### src/rtl/pcm_i2s_tx_if.sv
// Sample stream from the PDM decimator into the I2S transmitter.
//   in_valid : single-cycle strobe, one per decimated sample
//   in_data  : signed PCM sample, qualified by in_valid
// master = decimator side (drives), slave = transmitter side (receives).
interface pcm_i2s_tx_if #(
  parameter int unsigned WIDTH = 16
);
  logic             in_valid;
  logic [WIDTH-1:0] in_data;

  modport master (output in_valid, output in_data);
  modport slave  (input  in_valid, input  in_data);
endinterface

### src/rtl/pcm_i2s_tx.sv
// Philips I2S stereo transmitter for the microphone path. Buffers decimator
// samples in a small FIFO and sends each one duplicated on left and right.
// Ports:
//   clk, rst_n  : system clock, asynchronous active-low reset
//   en          : transmitter enable; low returns the serialiser to idle and flushes
//   in_if       : sample stream (in_valid strobe, in_data sample)
//   clr_flags   : synchronous clear of the sticky flags (a same-cycle set wins)
//   bclk, lrclk : I2S bit clock and word select (0 = left)
//   sdata       : I2S serial data, MSB first, one bclk after the lrclk edge
//   fifo_level  : current FIFO occupancy
//   overflow    : sticky, a sample was dropped on a full FIFO
//   underflow   : sticky, a frame was sent with zeros
module pcm_i2s_tx #(
  parameter int unsigned WIDTH      = 16,
  parameter int unsigned BCLK_DIV   = 1,
  parameter int unsigned FIFO_DEPTH = 4
) (
  input  logic                        clk,
  input  logic                        rst_n,
  input  logic                        en,
  pcm_i2s_tx_if.slave                 in_if,
  input  logic                        clr_flags,
  output logic                        bclk,
  output logic                        lrclk,
  output logic                        sdata,
  output logic [$clog2(FIFO_DEPTH):0] fifo_level,
  output logic                        overflow,
  output logic                        underflow
);

  localparam int unsigned FRAME_W = 2 * WIDTH;
  localparam int unsigned SLOT_W  = $clog2(FRAME_W);
  localparam int unsigned AW      = $clog2(FIFO_DEPTH);
  localparam int unsigned LW      = AW + 1;
  localparam int unsigned DIV_W   = (BCLK_DIV > 1) ? $clog2(BCLK_DIV) : 1;

  logic [DIV_W-1:0]   div_q,   div_d;
  logic               bclk_q,  bclk_d;
  logic [SLOT_W-1:0]  slot_q,  slot_d;
  logic               lrclk_q, lrclk_d;
  logic               sdata_q, sdata_d;
  logic [FRAME_W-1:0] sh_q,    sh_d;
  logic [AW-1:0]      wr_q,    wr_d;
  logic [AW-1:0]      rd_q,    rd_d;
  logic [LW-1:0]      cnt_q,   cnt_d;
  logic               ovf_q,   ovf_d;
  logic               udf_q,   udf_d;
  logic [WIDTH-1:0]   mem [FIFO_DEPTH];

  logic               tick;
  logic               fall;
  logic               pop_evt;
  logic               empty;
  logic               full;
  logic               do_pop;
  logic               do_push;
  logic [SLOT_W-1:0]  slot_nx;
  logic [FRAME_W-1:0] frame;

  // Bit-clock events and FIFO handshake decode
  always_comb begin
    tick    = (div_q == DIV_W'(BCLK_DIV - 1));
    fall    = en & tick & bclk_q;
    // Entering slot 1 is where a new frame word is fetched
    pop_evt = fall & (slot_q == '0);
    empty   = (cnt_q == '0);
    full    = (cnt_q == LW'(FIFO_DEPTH));
    do_pop  = pop_evt & ~empty;
    // A pop in the same cycle frees a full FIFO for the incoming sample
    do_push = en & in_if.in_valid & (~full | do_pop);
    slot_nx = (slot_q == SLOT_W'(FRAME_W - 1)) ? '0 : slot_q + SLOT_W'(1);
    frame   = do_pop ? {mem[rd_q], mem[rd_q]} : '0;
  end

  // Next-state logic for serialiser, FIFO pointers and flags
  always_comb begin
    div_d   = tick ? '0 : div_q + DIV_W'(1);
    bclk_d  = tick ? ~bclk_q : bclk_q;
    slot_d  = slot_q;
    lrclk_d = lrclk_q;
    sdata_d = sdata_q;
    sh_d    = sh_q;
    wr_d    = do_push ? wr_q + AW'(1) : wr_q;
    rd_d    = do_pop ? rd_q + AW'(1) : rd_q;
    cnt_d   = cnt_q + LW'(do_push) - LW'(do_pop);
    ovf_d   = (ovf_q & ~clr_flags) | (en & in_if.in_valid & full & ~do_pop);
    udf_d   = (udf_q & ~clr_flags) | (pop_evt & empty);

    if (fall) begin
      slot_d  = slot_nx;
      lrclk_d = (slot_nx >= SLOT_W'(WIDTH));
      // One-bit delay: bit 0 of the word trails into slot 0 of the next frame
      if (pop_evt) begin
        sdata_d = frame[FRAME_W-1];
        sh_d    = {frame[FRAME_W-2:0], 1'b0};
      end else begin
        sdata_d = sh_q[FRAME_W-1];
        sh_d    = {sh_q[FRAME_W-2:0], 1'b0};
      end
    end

    // Disabled: idle the serialiser and flush the FIFO, flags are kept
    if (!en) begin
      div_d   = '0;
      bclk_d  = 1'b0;
      slot_d  = SLOT_W'(FRAME_W - 1);
      lrclk_d = 1'b1;
      sdata_d = 1'b0;
      sh_d    = '0;
      wr_d    = '0;
      rd_d    = '0;
      cnt_d   = '0;
    end
  end

  // State registers
  always_ff @(posedge clk or negedge rst_n) begin
    if (!rst_n) begin
      div_q   <= '0;
      bclk_q  <= 1'b0;
      slot_q  <= SLOT_W'(FRAME_W - 1);
      lrclk_q <= 1'b1;
      sdata_q <= 1'b0;
      sh_q    <= '0;
      wr_q    <= '0;
      rd_q    <= '0;
      cnt_q   <= '0;
      ovf_q   <= 1'b0;
      udf_q   <= 1'b0;
    end else begin
      div_q   <= div_d;
      bclk_q  <= bclk_d;
      slot_q  <= slot_d;
      lrclk_q <= lrclk_d;
      sdata_q <= sdata_d;
      sh_q    <= sh_d;
      wr_q    <= wr_d;
      rd_q    <= rd_d;
      cnt_q   <= cnt_d;
      ovf_q   <= ovf_d;
      udf_q   <= udf_d;
    end
  end

  // Sample storage; contents are only read while the count says valid
  always_ff @(posedge clk) begin
    if (do_push) mem[wr_q] <= in_if.in_data;
  end

  assign bclk       = bclk_q;
  assign lrclk      = lrclk_q;
  assign sdata      = sdata_q;
  assign fifo_level = cnt_q;
  assign overflow   = ovf_q;
  assign underflow  = udf_q;

endmodule

### src/flat_wrapper.sv
// flat-port wrapper written by rule: the top's interface ports become plain ports
module pcm_i2s_tx_flat 
#(
  parameter int unsigned WIDTH      = 16,
  parameter int unsigned BCLK_DIV   = 1,
  parameter int unsigned FIFO_DEPTH = 4
)
  (clk, rst_n, en, clr_flags, bclk, lrclk, sdata, fifo_level, overflow, underflow, in_if_in_valid, in_if_in_data);
  pcm_i2s_tx_if #(.WIDTH(WIDTH)) in_if_i ();
  input  logic clk;
  input  logic rst_n;
  input  logic en;
  input  logic clr_flags;
  output logic bclk;
  output logic lrclk;
  output logic sdata;
  output logic [$clog2(FIFO_DEPTH):0] fifo_level;
  output logic overflow;
  output logic underflow;
  input wire logic [$bits(in_if_i.in_valid)-1:0] in_if_in_valid;
  input wire logic [$bits(in_if_i.in_data)-1:0] in_if_in_data;
  assign in_if_i.in_valid = in_if_in_valid;
  assign in_if_i.in_data = in_if_in_data;
  pcm_i2s_tx #(.WIDTH(WIDTH), .BCLK_DIV(BCLK_DIV), .FIFO_DEPTH(FIFO_DEPTH)) u_core (.clk(clk), .rst_n(rst_n), .en(en), .in_if(in_if_i), .clr_flags(clr_flags), .bclk(bclk), .lrclk(lrclk), .sdata(sdata), .fifo_level(fifo_level), .overflow(overflow), .underflow(underflow));
endmodule
### config.mk
export PLATFORM = asap7
export DESIGN_NAME = pcm_i2s_tx_flat
export DESIGN_NICKNAME = d
export VERILOG_FILES = /design/src/rtl/pcm_i2s_tx_if.sv /design/src/rtl/pcm_i2s_tx.sv /design/src/flat_wrapper.sv
export SDC_FILE = /design/constraint.sdc
export NUM_CORES = 1
export LEC_CHECK = 0
export BUFFER_PORTS_ARGS = -buffer_cell BUFx2_ASAP7_75t_R
export CELL_PAD_IN_SITES_DETAIL_PLACEMENT = 0
export CELL_PAD_IN_SITES_GLOBAL_PLACEMENT = 2
export CORE_MARGIN = 1
export CORE_UTILIZATION = 47
export CORNER = BC
export CTS_BUF_LIST = BUFx4_ASAP7_75t_R
export DETAILED_ROUTE_END_ITERATION = 8
export GPL_TIMING_DRIVEN = 0
export PLACE_DENSITY_LB_ADDON = 0.1
export SYNTH_ARGS = -nofsm -noshare
export SYNTH_HDL_FRONTEND = slang
export SYNTH_SLANG_ARGS = --single-unit
### constraint.sdc
# times in ps, capacitances in fF
create_clock -name clk -period 565 [get_ports clk]
set_clock_uncertainty 15 [all_clocks]
set_input_delay 28.25 -clock clk [delete_from_list [all_inputs] [get_ports clk]]
set_output_delay 28.25 -clock clk [all_outputs]
set_load 2 [all_outputs]
# Word-level counts from Yosys, hierarchy flattened
# Memories as Yosys holds them, arrays and structs flattened.
# Cells that the tools add are included.
[totals]
regBits = 50
mem_bits_rw = 64
in_bits = 21
out_inout_bits = 8
wordCells = 70
mem_count = 1
[mem_list]
columns = ["memory", "words", "width", "read_ports", "rd_ports_with_merged_regs", "wr", "line", "rtl"]
rows = [
  ["u_core.mem", 4, 16, 1, 0, 1, "pcm_i2s_tx.sv:48", "logic [WIDTH-1:0] mem [FIFO_DEPTH];"],
]
[op_classes]
addsub = 6
order_cmp = 1
eq_ne = 6
muxes = 23
bitwise = 20
reduce_logical = 2
[ops]
columns = ["cell", "n"]
rows = [
  ["$mux 32", 4],
  ["$mux 5", 3],
  ["$and 1x1->1", 11],
  ["$mux 1", 11],
  ["$mux 2", 4],
  ["$ne 2x1->1 const B", 3],
  ["$not 1->1", 6],
  ["$add 5x1->5 const B", 1],
  ["$eq 5x5->1 const B", 1],
  ["$ge 5x5->1 const B", 1],
  ["$logic_not 5->1", 1],
  ["$add 2x1->2 const B", 2],
  ["$add 3x1->3", 1],
  ["$eq 3x3->1 const B", 1],
  ["$logic_not 3->1", 1],
  ["$mux 3", 1],
  ["$or 1x1->1", 3],
  ["$sub 3x1->3", 1],
  ["$ne 2x2->1 const B", 1],
  ["$add 1x1->1 const B", 1],
]

# Depth between registers and ports, before layout
# Gate-level depths: netlist (run 1).
[depth]
ltp_word = 10
ltp_mapped = 9
depth_no_buf = 8

# Worst setup path before layout (run 1)
# Ideal clock, no wire load.
[synth_timing]
path_kind = "reg2reg"
startpoint = "register u_core.bclk_q (netlist: u_core.bclk)"
endpoint = "register u_core.cnt_q[2] (netlist: u_core.fifo_level[2])"
setup_ps = 14.6
arrival_time_ps = 229.0
required_time_ps = 535.4
path_slack_ps = 306.3
stages_incl_launch_ff = 10
period_less_slack_ps = 258.7
path_cell_list = "DFFASRHQNx1 > INVx4 > AND4x2 > AND4x1 > BUFx2 > OAI21x1 > FAx1 > XNOR2x2 > XNOR2x2 > AND2x2"
[synth_via]
elab_chain_len = 8
[synth_lines]
columns = ["element", "line", "rtl"]
rows = [
  ["from (decl)", "pcm_i2s_tx.sv:38", "logic bclk_q, bclk_d;"],
  ["from (signal assigned)", "pcm_i2s_tx.sv:132", "bclk_q <= bclk_d;"],
  ["$and 1x1->1 (*)", "pcm_i2s_tx.sv:63", "fall = en & tick & bclk_q;"],
  ["$and 1x1->1 (*)", "pcm_i2s_tx.sv:65", "pop_evt = fall & (slot_q == '0);"],
  ["$and 1x1->1 (*)", "pcm_i2s_tx.sv:68", "do_pop = pop_evt & ~empty;"],
  ["$or 1x1->1", "pcm_i2s_tx.sv:70", "do_push = en & in_if.in_valid & (~full | do_pop);"],
  ["$and 1x1->1", "pcm_i2s_tx.sv:70", ""],
  ["$add 3x1->3", "pcm_i2s_tx.sv:85", "cnt_d = cnt_q + LW'(do_push) - LW'(do_pop);"],
  ["$sub 3x1->3 (*)", "pcm_i2s_tx.sv:85", ""],
  ["$mux 3 (*)", "pcm_i2s_tx.sv:103", "if (!en) begin"],
  ["via u_core.cnt_d[2]", "pcm_i2s_tx.sv:45", "logic [LW-1:0] cnt_q, cnt_d;"],
  ["to (signal assigned)", "pcm_i2s_tx.sv:139", "cnt_q <= cnt_d;"],
  ["to (decl)", "pcm_i2s_tx.sv:45", ""],
]
# Mark *: on every way through the listed nets, which the timed path passes. The rest lies on a longest branch.
# A chain may end at the register's enable or synchronous reset.

# Final worst setup path (run 1)
# Same ends and word-level chain as after synthesis.

==> run_results.csv, run 1 <==
group,metric,value,unit
flow_run,drv_cap,0,
routing,ant_nets,0,
finish,seq_area,36.5,sq um
finish,final_layout_size_suffix_gt1_frac,0.307,
critical_path,critPathKind,"reg2reg",
clocking,cts_buffers,9,
yosys,post_synth_instance_area,76.6,sq um
routing,drt-vias-per-instance,6.86,
power,worst_ir_drop_vdd,2.77,mV
clocking,clk_pin_slew_worst_paths,24,ps
hold_path,hp-class,"in2async",
routing,postRouteWirelength,1480,um
routing,detailed_router_iteration_count_before_antenna_repair,4,
sta,timing.slew.headroom,0.498,
yosys,synth_top_area_share,0.244,
clocking,clock_sink_count,111,
critical_path,cp_data_required_time,592,ps
critical_path,worst_setup_path_end_kind,"flip-flop",
finish,layout.filler_cells,888,
routing,initialDrtViolationCount,134,
clocking,htree_levels,3,
sta,finalCritPeriodShare,0.469,
power,static-leakage-power,48.9,nW
power,totalPowerFinal,742,uW
grt,gr-total-overflow,0,
run_status,violations,"negative hold slack",
yosys,yosys_register_bits,111,
run_status,status,"finished, violations left",
critical_path,critical_path.slowest_cell,"DFFASRHQNx1_ASAP7_75t_R",
place,gp_routability_congestion,0.559,
clocking,worstSkewPairLatency,52,ps
place,detailed_place_hpwl,1110,um
routing,vias,5173,
finish,area_growth_syn_to_layout,15.2,%
sta,grt_setup_unrepaired,"no",
power,sequentialPowerShare,0.555,
sta,fin_tns_setup,0,ps
clocking,post_cts_resized,0,
die,die-area,218,sq um
sta,final_period_minus_worst_setup_slack,265,ps
power,power.switching_fraction,0.321,
power,switchingPower,238,uW
yosys,ys_seq_area_frac,0.476,
die,dieHeight,14.8,um
place,io_buffer_count,28,
yosys,synthFlopType,"DFFHQNx1_ASAP7_75t_R",
routing,post-route-drc-count,0,
finish,combined_area_of_the_multi_input_logic_cells,32.6,sq um
clocking,tritoncts,"done",
finish,diodes,0,
sta,achievable-frequency,3.77,GHz
yosys,synth_cells,525,
yosys,synth_cell_type_count,31,
grt,track_usage,0.0858,
critical_path,timing.critical_path.from_type,"flip-flop",
clocking,setup_fix_bufs_post_cts,0,
grt,first_pass_grt_wire_length,2320,um
grt,first_global_vias,4835,
yosys,async_reset_ff_frac,0.423,
sta,hold_viol,3,
grt,largest_net_degree_at_the_start_of_global_routing,48,
critical_path,cp_common_cell,"XNOR2x2_ASAP7_75t_R",
power,pwrdens,8400,nW/um^2
sta,finalMaxSlewViolations,0,
die,die_w,14.8,um
sta,transition_time_of_the_tightest_slew_check_pin,161,ps
clocking,max-clock-path-buffers,2,
yosys,synthDominantAreaCellType,"DFFHQNx1_ASAP7_75t_R",
critical_path,worst_path_largest_cell_delay,61,ps
sta,setup_violations_final,0,
critical_path,worstPathArrival,292,ps
power,proportion_of_power_drawn_by_the_clock_network,0.204,
sta,hold-worst-slack,-1.28,ps
critical_path,cp_max_fo,5,
yosys,synth_area_per_cell,0.146,sq um
die,placeableCoreArea,158,sq um
power,intPower,504,uW
die,fp-row-count,46,
critical_path,crit_chain,"INVx4, AND4x2, AND4x1, BUFx2, OAI21x1, FAx1, XNOR2x2, XNOR2x2, AND2x2",
yosys,yosys-top-cells-area,"DFFHQNx1_ASAP7_75t_R, DFFASRHQNx1_ASAP7_75t_R, NAND2x1_ASAP7_75t_R",
finish,final_net_count,679,
yosys,synth_warnings,1,
die,start_util,0.486,
power,combinationalPowerShare,0.241,
die,boundary_pin_count,29,
routing,route.detailed.wl_per_inst,1.96,um
clocking,clock-root-buffer,"BUFx4_ASAP7_75t_R",
per-layer routing:
metal	track usage	up-vias	share of wire	routed length (um)
M4	0.0243	29	0.062	92
M1	-	2017	-	-
M2	0.195	2921	0.41	608
M3	0.180	206	0.51	754
M6	0	0	0	0
M7	0	-	0	0
M5	0.0163	0	0.018	26
path summary, 6_finish.rpt:
kind / start / endpoint / slack [ps] / cells after the start
max: u_core.bclk$_DFF_PN0_ / u_core.fifo_level[2]$_DFF_PN0_ / 300 / 9
min reg2reg: u_core.mem[3][2]$_DFFE_PP_ / u_core.mem[3][2]$_DFFE_PP_ / 21 / 1
min in group clk: in_if_in_data[0] / u_core.mem[3][0]$_DFFE_PP_ / 4 / 5
max reg2reg: u_core.bclk$_DFF_PN0_ / u_core.fifo_level[2]$_DFF_PN0_ / 300 / 9
min: rst_n / u_core.underflow$_DFF_PN0_ / -1 / 2
max in group asynchronous: rst_n / u_core.slot_q[0]$_DFFE_PN1P_ / 479 / 2
cell usage after synthesis, types with 2 or more instances:
| library cell | n |
|---|---|
| XNOR2x2_ASAP7_75t_R | 5 |
| BUFx2_ASAP7_75t_R | 25 |
| OA22x2_ASAP7_75t_R | 2 |
| BUFx6f_ASAP7_75t_R | 7 |
| OA211x2_ASAP7_75t_R | 33 |
| BUFx3_ASAP7_75t_R | 5 |
| DFFASRHQNx1_ASAP7_75t_R | 47 |
| OR3x1_ASAP7_75t_R | 5 |
| OR2x2_ASAP7_75t_R | 3 |
| DFFHQNx1_ASAP7_75t_R | 64 |
| AOI21x1_ASAP7_75t_R | 2 |
| AND3x1_ASAP7_75t_R | 25 |
| NAND2x1_ASAP7_75t_R | 85 |
| OAI22x1_ASAP7_75t_R | 48 |
| BUFx12f_ASAP7_75t_R | 3 |
| OA21x2_ASAP7_75t_R | 17 |
| AND2x2_ASAP7_75t_R | 9 |
| AO21x1_ASAP7_75t_R | 22 |
| AO221x1_ASAP7_75t_R | 31 |
| INVx1_ASAP7_75t_R | 76 |
state kept, by name, indices dropped and copies added (netlist names):
register and flops:
u_core.wr_q 2, u_core.fifo_level 3, u_core.mem 64, u_core.slot_q 4, u_core.overflow 1, u_core.underflow 1, u_core.lrclk 1, u_core.bclk 1
u_core.sh_q 31, u_core.rd_q 2, u_core.sdata 1
repair_timing:
item,4_1_cts,5_1_grt
endpoints found under the hold margin,111,0
endpoints found under the setup margin,0,0
hold buffers,47,0
power groups by stage:
stage	sequential (mW)	combinational, mW	clock (mW)
6_report	0.412	0.179	0.151
5_1_grt	0.416	0.188	0.158
4_1_cts	0.412	0.179	0.152
3_5_place_dp	0.423	0.171	0
3_3_place_gp	0.421	0.169	0
2_1_floorplan	0.418	0.148	0
cell families after synthesis:
family | synth area share
flops | 0.476
xor+xnor | 0.0105
simple gates | 0.154
other cells | 0.000571
fa+ha+maj | 0.00266
compound gates | 0.258
buf+inv | 0.0976
final cells by class:
class / instances / area share
flip-flops and latches: 111 / 0.413
multi-input cells: 296 / 0.369
repair buffers: 75 / 0.0619
plain buffers: 40 / 0.0461
inverters: 77 / 0.0386
well taps: 92 / 0.0304
tie cells: 47 / 0.0233
clock buffers: 9 / 0.0104
clock inverters: 7 / 0.00677
cell usage in the layout (no fill, tap or decap), types with 2 or more instances in the layout:
cell / count
AO221x1_ASAP7_75t_R: 31
OAI22x1_ASAP7_75t_R: 48
INVx4_ASAP7_75t_R: 5
OR3x1_ASAP7_75t_R: 5
BUFx3_ASAP7_75t_R: 5
BUFx4_ASAP7_75t_R: 9
BUFx6f_ASAP7_75t_R: 7
TIEHIx1_ASAP7_75t_R: 47
DFFASRHQNx1_ASAP7_75t_R: 47
XNOR2x2_ASAP7_75t_R: 5
AND2x2_ASAP7_75t_R: 9
AO21x1_ASAP7_75t_R: 22
OR2x2_ASAP7_75t_R: 3
OA21x2_ASAP7_75t_R: 17
AOI21x1_ASAP7_75t_R: 2
NAND2x1_ASAP7_75t_R: 85
OA211x2_ASAP7_75t_R: 33
AND3x1_ASAP7_75t_R: 25
DFFHQNx1_ASAP7_75t_R: 64
BUFx12f_ASAP7_75t_R: 3
BUFx2_ASAP7_75t_R: 100
OA22x2_ASAP7_75t_R: 2
INVx1_ASAP7_75t_R: 76
stage by stage:
| step | utilization | worst slack, ps | std cells | cell area [sq um] | hold slack, ps |
|---|---|---|---|---|---|
| CTS | 0.560 | 298 | 754 | 88.3 | 3.33 |
| finish | 0.560 | 300 | 754 | 88.3 | -1.28 |
| global route | 0.560 | 292 | 754 | 88.3 | 2.94 |
| detailed placement | 0.529 | 300 | 691 | 83.4 | 20.3 |
| global placement | 0.529 | 303 | 691 | 83.4 | 20.1 |
| floorplan | - | 306 | 571 | 78.6 | -12.5 |
critical path: cells and delay by family, from the launching register on:
family	cells	cell delay, ps
AND/OR/NAND/NOR	3	70
flip-flops	1	61
XOR/XNOR	2	48
buffers and inverters	2	29
adder cells (fa/ha/maj)	1	21
AO/OA/AOI/OAI	1	11
Power figures use the tool's default switching activity.
==> run 2, diff against run 1 <==
Settings changed: ABC_AREA set to 1, CORE_UTILIZATION 47 to 39.
Clock period 565 ps to 220 ps, I/O delays scaled along.
==> run_results.csv, run 2 <==
group,metric,value,unit
power,worst_ir_drop_vdd,5.27,mV
die,fp-row-count,54,
finish,seq_area,36.5,sq um
clocking,cts_buffers,9,
finish,combined_area_of_the_multi_input_logic_cells,41.6,sq um
flow_run,drv_cap,0,
yosys,synth_common_cells,"AO21x1_ASAP7_75t_R, OAI21x1_ASAP7_75t_R, NAND2x1_ASAP7_75t_R",
die,start_util,0.395,
critical_path,timing.reg2reg.setup_slack,0.3,ps
finish,final_layout_size_suffix_gt1_frac,0.326,
critical_path,worst_path_largest_cell_delay,49,ps
yosys,yosys-top-cells-area,"DFFHQNx1_ASAP7_75t_R, DFFASRHQNx1_ASAP7_75t_R, AO21x1_ASAP7_75t_R",
run_status,status,"finished, final reports clean",
die,dieHeight,16.7,um
critical_path,cell_family_with_most_cp_delay,"simple AND/OR/NAND/NOR gates",
routing,initialDrtViolationCount,94,
critical_path,worst_setup_path_end_kind,"flip-flop",
power,power.switching_fraction,0.357,
routing,vias,5899,
finish,final_net_count,839,
grt,gr-total-overflow,0,
power,switchingPower,772,uW
critical_path,timing.critical_path.from_type,"flip-flop",
finish,reg_top3,"u_core.mem x64, u_core.sh_q x31, u_core.slot_q x4",
power,pwrdens,20700,nW/um^2
sta,finalMaxSlewViolations,0,
sta,finalCritPeriodShare,0.998,
yosys,synthFlopType,"DFFHQNx1_ASAP7_75t_R",
finish,mostFrequentLayoutCell,"BUFx2_ASAP7_75t_R",
finish,registers.top_by_ff_count,"u_core.mem",
finish,largest_register_ff_count,64,
power,static-leakage-power,58.3,nW
routing,post-route-drc-count,0,
yosys,synthMostInstantiatedCell,"AO21x1_ASAP7_75t_R",
yosys,post_synth_instance_area,84.6,sq um
grt,first_global_vias,5604,
sta,setup_violations_final,0,
clocking,worstSkewPairLatency,53,ps
routing,ant_nets,0,
yosys,synth_top_area_share,0.221,
sta,timing.slew.headroom,0.500,
finish,area_growth_syn_to_layout,23.4,%
grt,largest_net_degree_at_the_start_of_global_routing,43,
die,placeableCoreArea,214,sq um
finish,stdcell_area,104,sq um
finish,final_cell_mix,"BUFx2_ASAP7_75t_R, AO21x1_ASAP7_75t_R, OAI21x1_ASAP7_75t_R",
clocking,clock_sink_count,111,
critical_path,cp_common_cell,"NOR2x2_ASAP7_75t_R",
power,sequentialPowerShare,0.489,
power,combinationalPowerShare,0.327,
die,boundary_pin_count,29,
yosys,async_reset_ff_frac,0.423,
die,die_w,16.7,um
critical_path,worst-path-buf-inv,1,
yosys,synth_area_per_cell,0.141,sq um
yosys,synth_cells,602,
place,io_buffer_count,28,
sta,transition_time_of_the_tightest_slew_check_pin,160,ps
yosys,yosys_register_bits,111,
critical_path,cp_max_fo,3,
finish,layout.filler_cells,1175,
hold_path,hp-class,"in2reg",
grt,first_pass_grt_wire_length,2840,um
clocking,clock-root-buffer,"BUFx4_ASAP7_75t_R",
finish,layout.cells.non_filler,930,
clocking,tritoncts,"done",
critical_path,worstPathArrival,246,ps
place,dpl.cell_count,784,
yosys,synth_warnings,1,
power,totalPowerFinal,2.16,mW
routing,detailed_router_iteration_count_before_antenna_repair,4,
clocking,htree_levels,3,
power,intPower,1.39,mW
yosys,synth_cell_type_count,27,
place,detailed_place_hpwl,1270,um
routing,postRouteWirelength,1810,um
sta,final_period_minus_worst_setup_slack,220,ps
critical_path,crit_chain,"NAND2x1, NOR2x2, AOI21x1, NOR2x2, BUFx6f, OAI21x1, FAx1, AND2x2",
sta,grt_setup_unrepaired,"yes",
yosys,synthDominantAreaCellType,"DFFHQNx1_ASAP7_75t_R",
sta,achievable-frequency,4.55,GHz
die,die-area,280,sq um
critical_path,critPathKind,"reg2reg",
finish,diodes,0,
routing,drt-vias-per-instance,6.34,
critical_path,critical_path.slowest_cell,"DFFASRHQNx1_ASAP7_75t_R",
place,gp_routability_congestion,0.566,
power,proportion_of_power_drawn_by_the_clock_network,0.184,
clocking,max-clock-path-buffers,2,
clocking,clk_pin_slew_worst_paths,24,ps
yosys,ys_seq_area_frac,0.431,
sta,hold_viol,0,
grt,track_usage,0.0798,
routing,route.detailed.wl_per_inst,1.94,um
place,dpl_cell_area,91.9,sq um
critical_path,cp_data_required_time,246,ps
-- run 2: cell types whose count changed after synthesis, sizes merged, moves of 17 or more --
cell | before | now
AND3 | 25 | 1
AO21 | 22 | 113
AO221 | 31 | 0
NAND3 | 1 | 37
NOR2 | 1 | 18
OA211 | 33 | 0
OA22 | 2 | 26
OAI21 | 1 | 79
OAI22 | 48 | 0
-- run 2: cells by family after synthesis --
logic type,synth area share
simple gates,0.191
fa+ha+maj,0.00241
other cells,0.000517
buf+inv,0.0798
compound gates,0.293
flops,0.431
xor+xnor,0.00190
-- run 2: power by group through the flow --
stage / registers, mW / logic (mW) / clock network (mW)
finish: 1.06 / 0.707 / 0.398
global route: 1.07 / 0.745 / 0.426
CTS: 1.06 / 0.698 / 0.409
detailed placement: 1.09 / 0.649 / 0
global placement: 1.09 / 0.641 / 0
floorplan: 1.08 / 0.579 / 0
-- run 2: per-stage QoR --
stage,hold WS [ps],TNS (ps),util,setup slack [ps]
2_1_floorplan,-29.8,-240,-,-35.2
3_3_place_gp,15.4,-1133,0.429,-50.5
3_5_place_dp,15.5,-1177,0.429,-50.1
4_1_cts,0.940,-11.0,0.475,-2.77
5_1_grt,0.541,-57.3,0.487,-5.01
6_report,2.58,0,0.487,0.344
-- run 2: worst paths after layout --
check                                                 endpoint                    startpoint  depth (start not counted)
worst min-delay path                u_core.mem[2][6]$_DFFE_PP_              in_if_in_data[6]                          6
worst max register to register  u_core.fifo_level[1]$_DFF_PN0_  u_core.slot_q[3]$_DFFE_PN1P_                          8
worst max-delay path            u_core.fifo_level[1]$_DFF_PN0_  u_core.slot_q[3]$_DFFE_PN1P_                          8
min in group asynchronous         u_core.slot_q[3]$_DFFE_PN1P_                         rst_n                          7
worst min register to register     u_core.sh_q[28]$_DFFE_PN0P_   u_core.sh_q[27]$_DFFE_PN0P_                          1
max in group asynchronous          u_core.sh_q[14]$_DFFE_PN0P_                         rst_n                          7
-- run 2: final cells by class --
class,count,area share
Multi-Input combinational cell,380,0.399
Timing Repair Buffer,159,0.121
Buffer,38,0.0352
Clock buffer,9,0.00880
Clock inverter,7,0.00601
Tap cell,108,0.0302
Sequential cell,111,0.349
Tie cell,47,0.0197
Inverter,71,0.0311
-- run 2: metal layers --
metal  GRT usage  wire [um]
M2         0.193        800
M3         0.162        898
M4        0.0152         77
M5        0.0194         32
M6             0          0
M7             0          0
-- run 2: tightest hold or removal path, stage by stage --
cell and delay [ps]:
BUFx2_ASAP7_75t_R 10, BUFx2_ASAP7_75t_R 12, BUFx2_ASAP7_75t_R 13, BUFx2_ASAP7_75t_R 17, NAND3x1_ASAP7_75t_R 13, NAND2x1_ASAP7_75t_R 6
-- run 2: timing repair --
| item | in CTS | in global routing |
|---|---|---|
| hold buffers | 93 | 0 |
| pin swaps | 4 | 26 |
| cloned | 1 | 2 |
| hold endpoints to repair | 127 | 0 |
| endpoints found under the setup margin | 68 | 76 |
| setup buffers | 12 | 23 |
| resized for setup | 5 | 16 |
==> run 3, diff against run 2 <==
Settings changed: PLACE_DENSITY_LB_ADDON 0.1 to 0.2.
==> run_results.csv, run 3 (same netlist as run 2, synthesis figures left out) <==
group,metric,value,unit
clocking,max-clock-path-buffers,2,
grt,largest_net_degree_at_the_start_of_global_routing,43,
clocking,clock-root-buffer,"BUFx4_ASAP7_75t_R",
finish,seq_area,36.5,sq um
grt,track_usage,0.0783,
run_status,violations,"negative hold slack, negative setup slack",
sta,finalCritPeriodShare,1.00,
hold_path,hold_path_depth,6,
sta,hold_viol,1,
critical_path,worstPathArrival,244,ps
die,boundary_pin_count,29,
sta,achievable-frequency,4.53,GHz
clocking,worstSkewPairLatency,52,ps
finish,stdcell_area,104,sq um
die,start_util,0.395,
power,worst_ir_drop_vdd,5.21,mV
routing,initialDrtViolationCount,107,
die,die-area,280,sq um
sta,timing.slew.headroom,0.500,
clocking,cts_buffers,9,
grt,first_global_vias,5553,
sta,final_period_minus_worst_setup_slack,221,ps
die,placeableCoreArea,214,sq um
clocking,clk_pin_slew_worst_paths,26,ps
routing,ant_nets,0,
grt,global_route.peak_usage_layer,"M2",
grt,first_pass_grt_wire_length,2800,um
sta,finalMaxSlewViolations,0,
die,dieHeight,16.7,um
critical_path,cp_data_required_time,244,ps
place,gp_routability_congestion,0.559,
die,fp-row-count,54,
finish,combined_area_of_the_multi_input_logic_cells,41.6,sq um
finish,final_cell_mix,"BUFx2_ASAP7_75t_R, AO21x1_ASAP7_75t_R, OAI21x1_ASAP7_75t_R",
power,totalPowerFinal,2.17,mW
routing,routed-wl-m3,913,um
finish,largest_register_ff_count,64,
finish,reg_top3,"u_core.mem x64, u_core.sh_q x31, u_core.slot_q x4",
hold_path,hp-class,"in2reg",
place,io_buffer_count,28,
routing,post-route-drc-count,0,
finish,mostFrequentLayoutCell,"BUFx2_ASAP7_75t_R",
clocking,htree_levels,3,
critical_path,cp_max_fo,3,
finish,registers.top_by_ff_count,"u_core.mem",
die,die_w,16.7,um
critical_path,critPathKind,"reg2reg",
finish,area_growth_syn_to_layout,23.3,%
grt,grt_use_m3,0.158,
routing,wl_m2,771,um
sta,transition_time_of_the_tightest_slew_check_pin,160,ps
sta,grt_setup_unrepaired,"yes",
routing,route.detailed.wl_per_inst,1.93,um
routing,vias,6032,
finish,final_layout_size_suffix_gt1_frac,0.329,
sta,hold-worst-slack,-0.238,ps
clocking,clock_sink_count,111,
power,static-leakage-power,57.5,nW
clocking,tritoncts,"done",
sta,setup_violations_final,1,
routing,postRouteWirelength,1800,um
critical_path,worst_setup_path_end_kind,"flip-flop",
grt,grt.m4_usage,0.0132,
sta,layout_setup_ws,-0.545,ps
flow_run,drv_cap,0,
routing,drt-vias-per-instance,6.47,
place,dpl_cell_area,91.9,sq um
routing,routed-wl-m4,77,um
grt,gr-total-overflow,0,
critical_path,timing.critical_path.from_type,"flip-flop",
power,pwrdens,20800,nW/um^2
grt,globalRoutem2Util,0.189,
finish,final_net_count,841,
finish,diodes,0,
place,detailed_place_hpwl,1250,um
finish,layout.filler_cells,1188,
routing,detailed_router_iteration_count_before_antenna_repair,3,
critical_path,worstRegToRegCells,9,
run_status,status,"finished, violations left",
run 3: per-stage QoR:
| step | setup WS (ps) | utilization | cells | setup TNS [ps] | hold slack [ps] |
|---|---|---|---|---|---|
| finish | -0.545 | 0.487 | 932 | -0.545 | -0.238 |
| floorplan | -35.2 | - | 648 | -240 | -29.8 |
| detailed placement | -49.8 | 0.429 | 784 | -1050 | 15.6 |
| CTS | -3.30 | 0.471 | 897 | -3.30 | 0.0528 |
| global placement | -50.0 | 0.429 | 784 | -1056 | 15.3 |
| global route | -8.18 | 0.487 | 932 | -31.2 | 0.314 |
run 3: worst max-delay path, cell delays in order, from the launching register on:
cell and delay (ps):
DFFASRHQNx1_ASAP7_75t_R 53, INVx4_ASAP7_75t_R 9, NAND2x2_ASAP7_75t_R 10, NOR2x2_ASAP7_75t_R 13
AOI21x1_ASAP7_75t_R 19, NOR2x2_ASAP7_75t_R 13, BUFx6f_ASAP7_75t_R 15, OAI21x1_ASAP7_75t_R 7
FAx1_ASAP7_75t_R 37, AND2x2_ASAP7_75t_R 17
run 3: area by class of cell:
cell class	count	area share
Timing Repair Buffer	161	0.121
Clock buffer	11	0.0108
Tap cell	108	0.0302
Inverter	71	0.0315
Clock inverter	5	0.00336
Sequential cell	111	0.350
Multi-Input combinational cell	380	0.399
Buffer	38	0.0343
Tie cell	47	0.0197
run 3: path summary, 6_finish.rpt:
check | endpoint | from | slack [ps]
max | u_core.fifo_level[1]$_DFF_PN0_ | u_core.bclk$_DFF_PN0_ | -0.5
min | u_core.mem[3][11]$_DFFE_PP_ | in_if_in_data[11] | -0.2
max reg2reg | u_core.fifo_level[1]$_DFF_PN0_ | u_core.bclk$_DFF_PN0_ | -0.5
min reg2reg | u_core.sh_q[28]$_DFFE_PN0P_ | u_core.sh_q[27]$_DFFE_PN0P_ | 24
max in group asynchronous | u_core.sh_q[30]$_DFFE_PN0P_ | rst_n | 115
min in group asynchronous | u_core.lrclk$_DFFE_PN1P_ | rst_n | 9
run 3: report_power, final:
| group | leakage, nW | internal [mW] | switching, mW | total, mW |
|---|---|---|---|---|
| combinational | 41.5 | 0.325 | 0.400 | 0.725 |
| clock | 1.07 | 0.131 | 0.256 | 0.387 |
| sequential | 14.9 | 0.958 | 0.101 | 1.06 |
run 3: timing repair:
action	4_1_cts	5_1_grt
setup buffers	11	31
endpoints found under the setup margin	66	73
hold buffers	86	1
cloned	0	4
pin swaps	3	16
gates resized for setup	4	14
endpoints found under the hold margin	127	2
run 3: routing by layer:
| metal | share of wire | vias to the layer above |
|---|---|---|
| M1 | - | 2383 |
| M7 | 0 | - |
| M6 | 0 | 0 |
| M5 | 0.019 | 0 |
| M4 | 0.043 | 35 |
| M3 | 0.51 | 186 |
| M2 | 0.43 | 3428 |
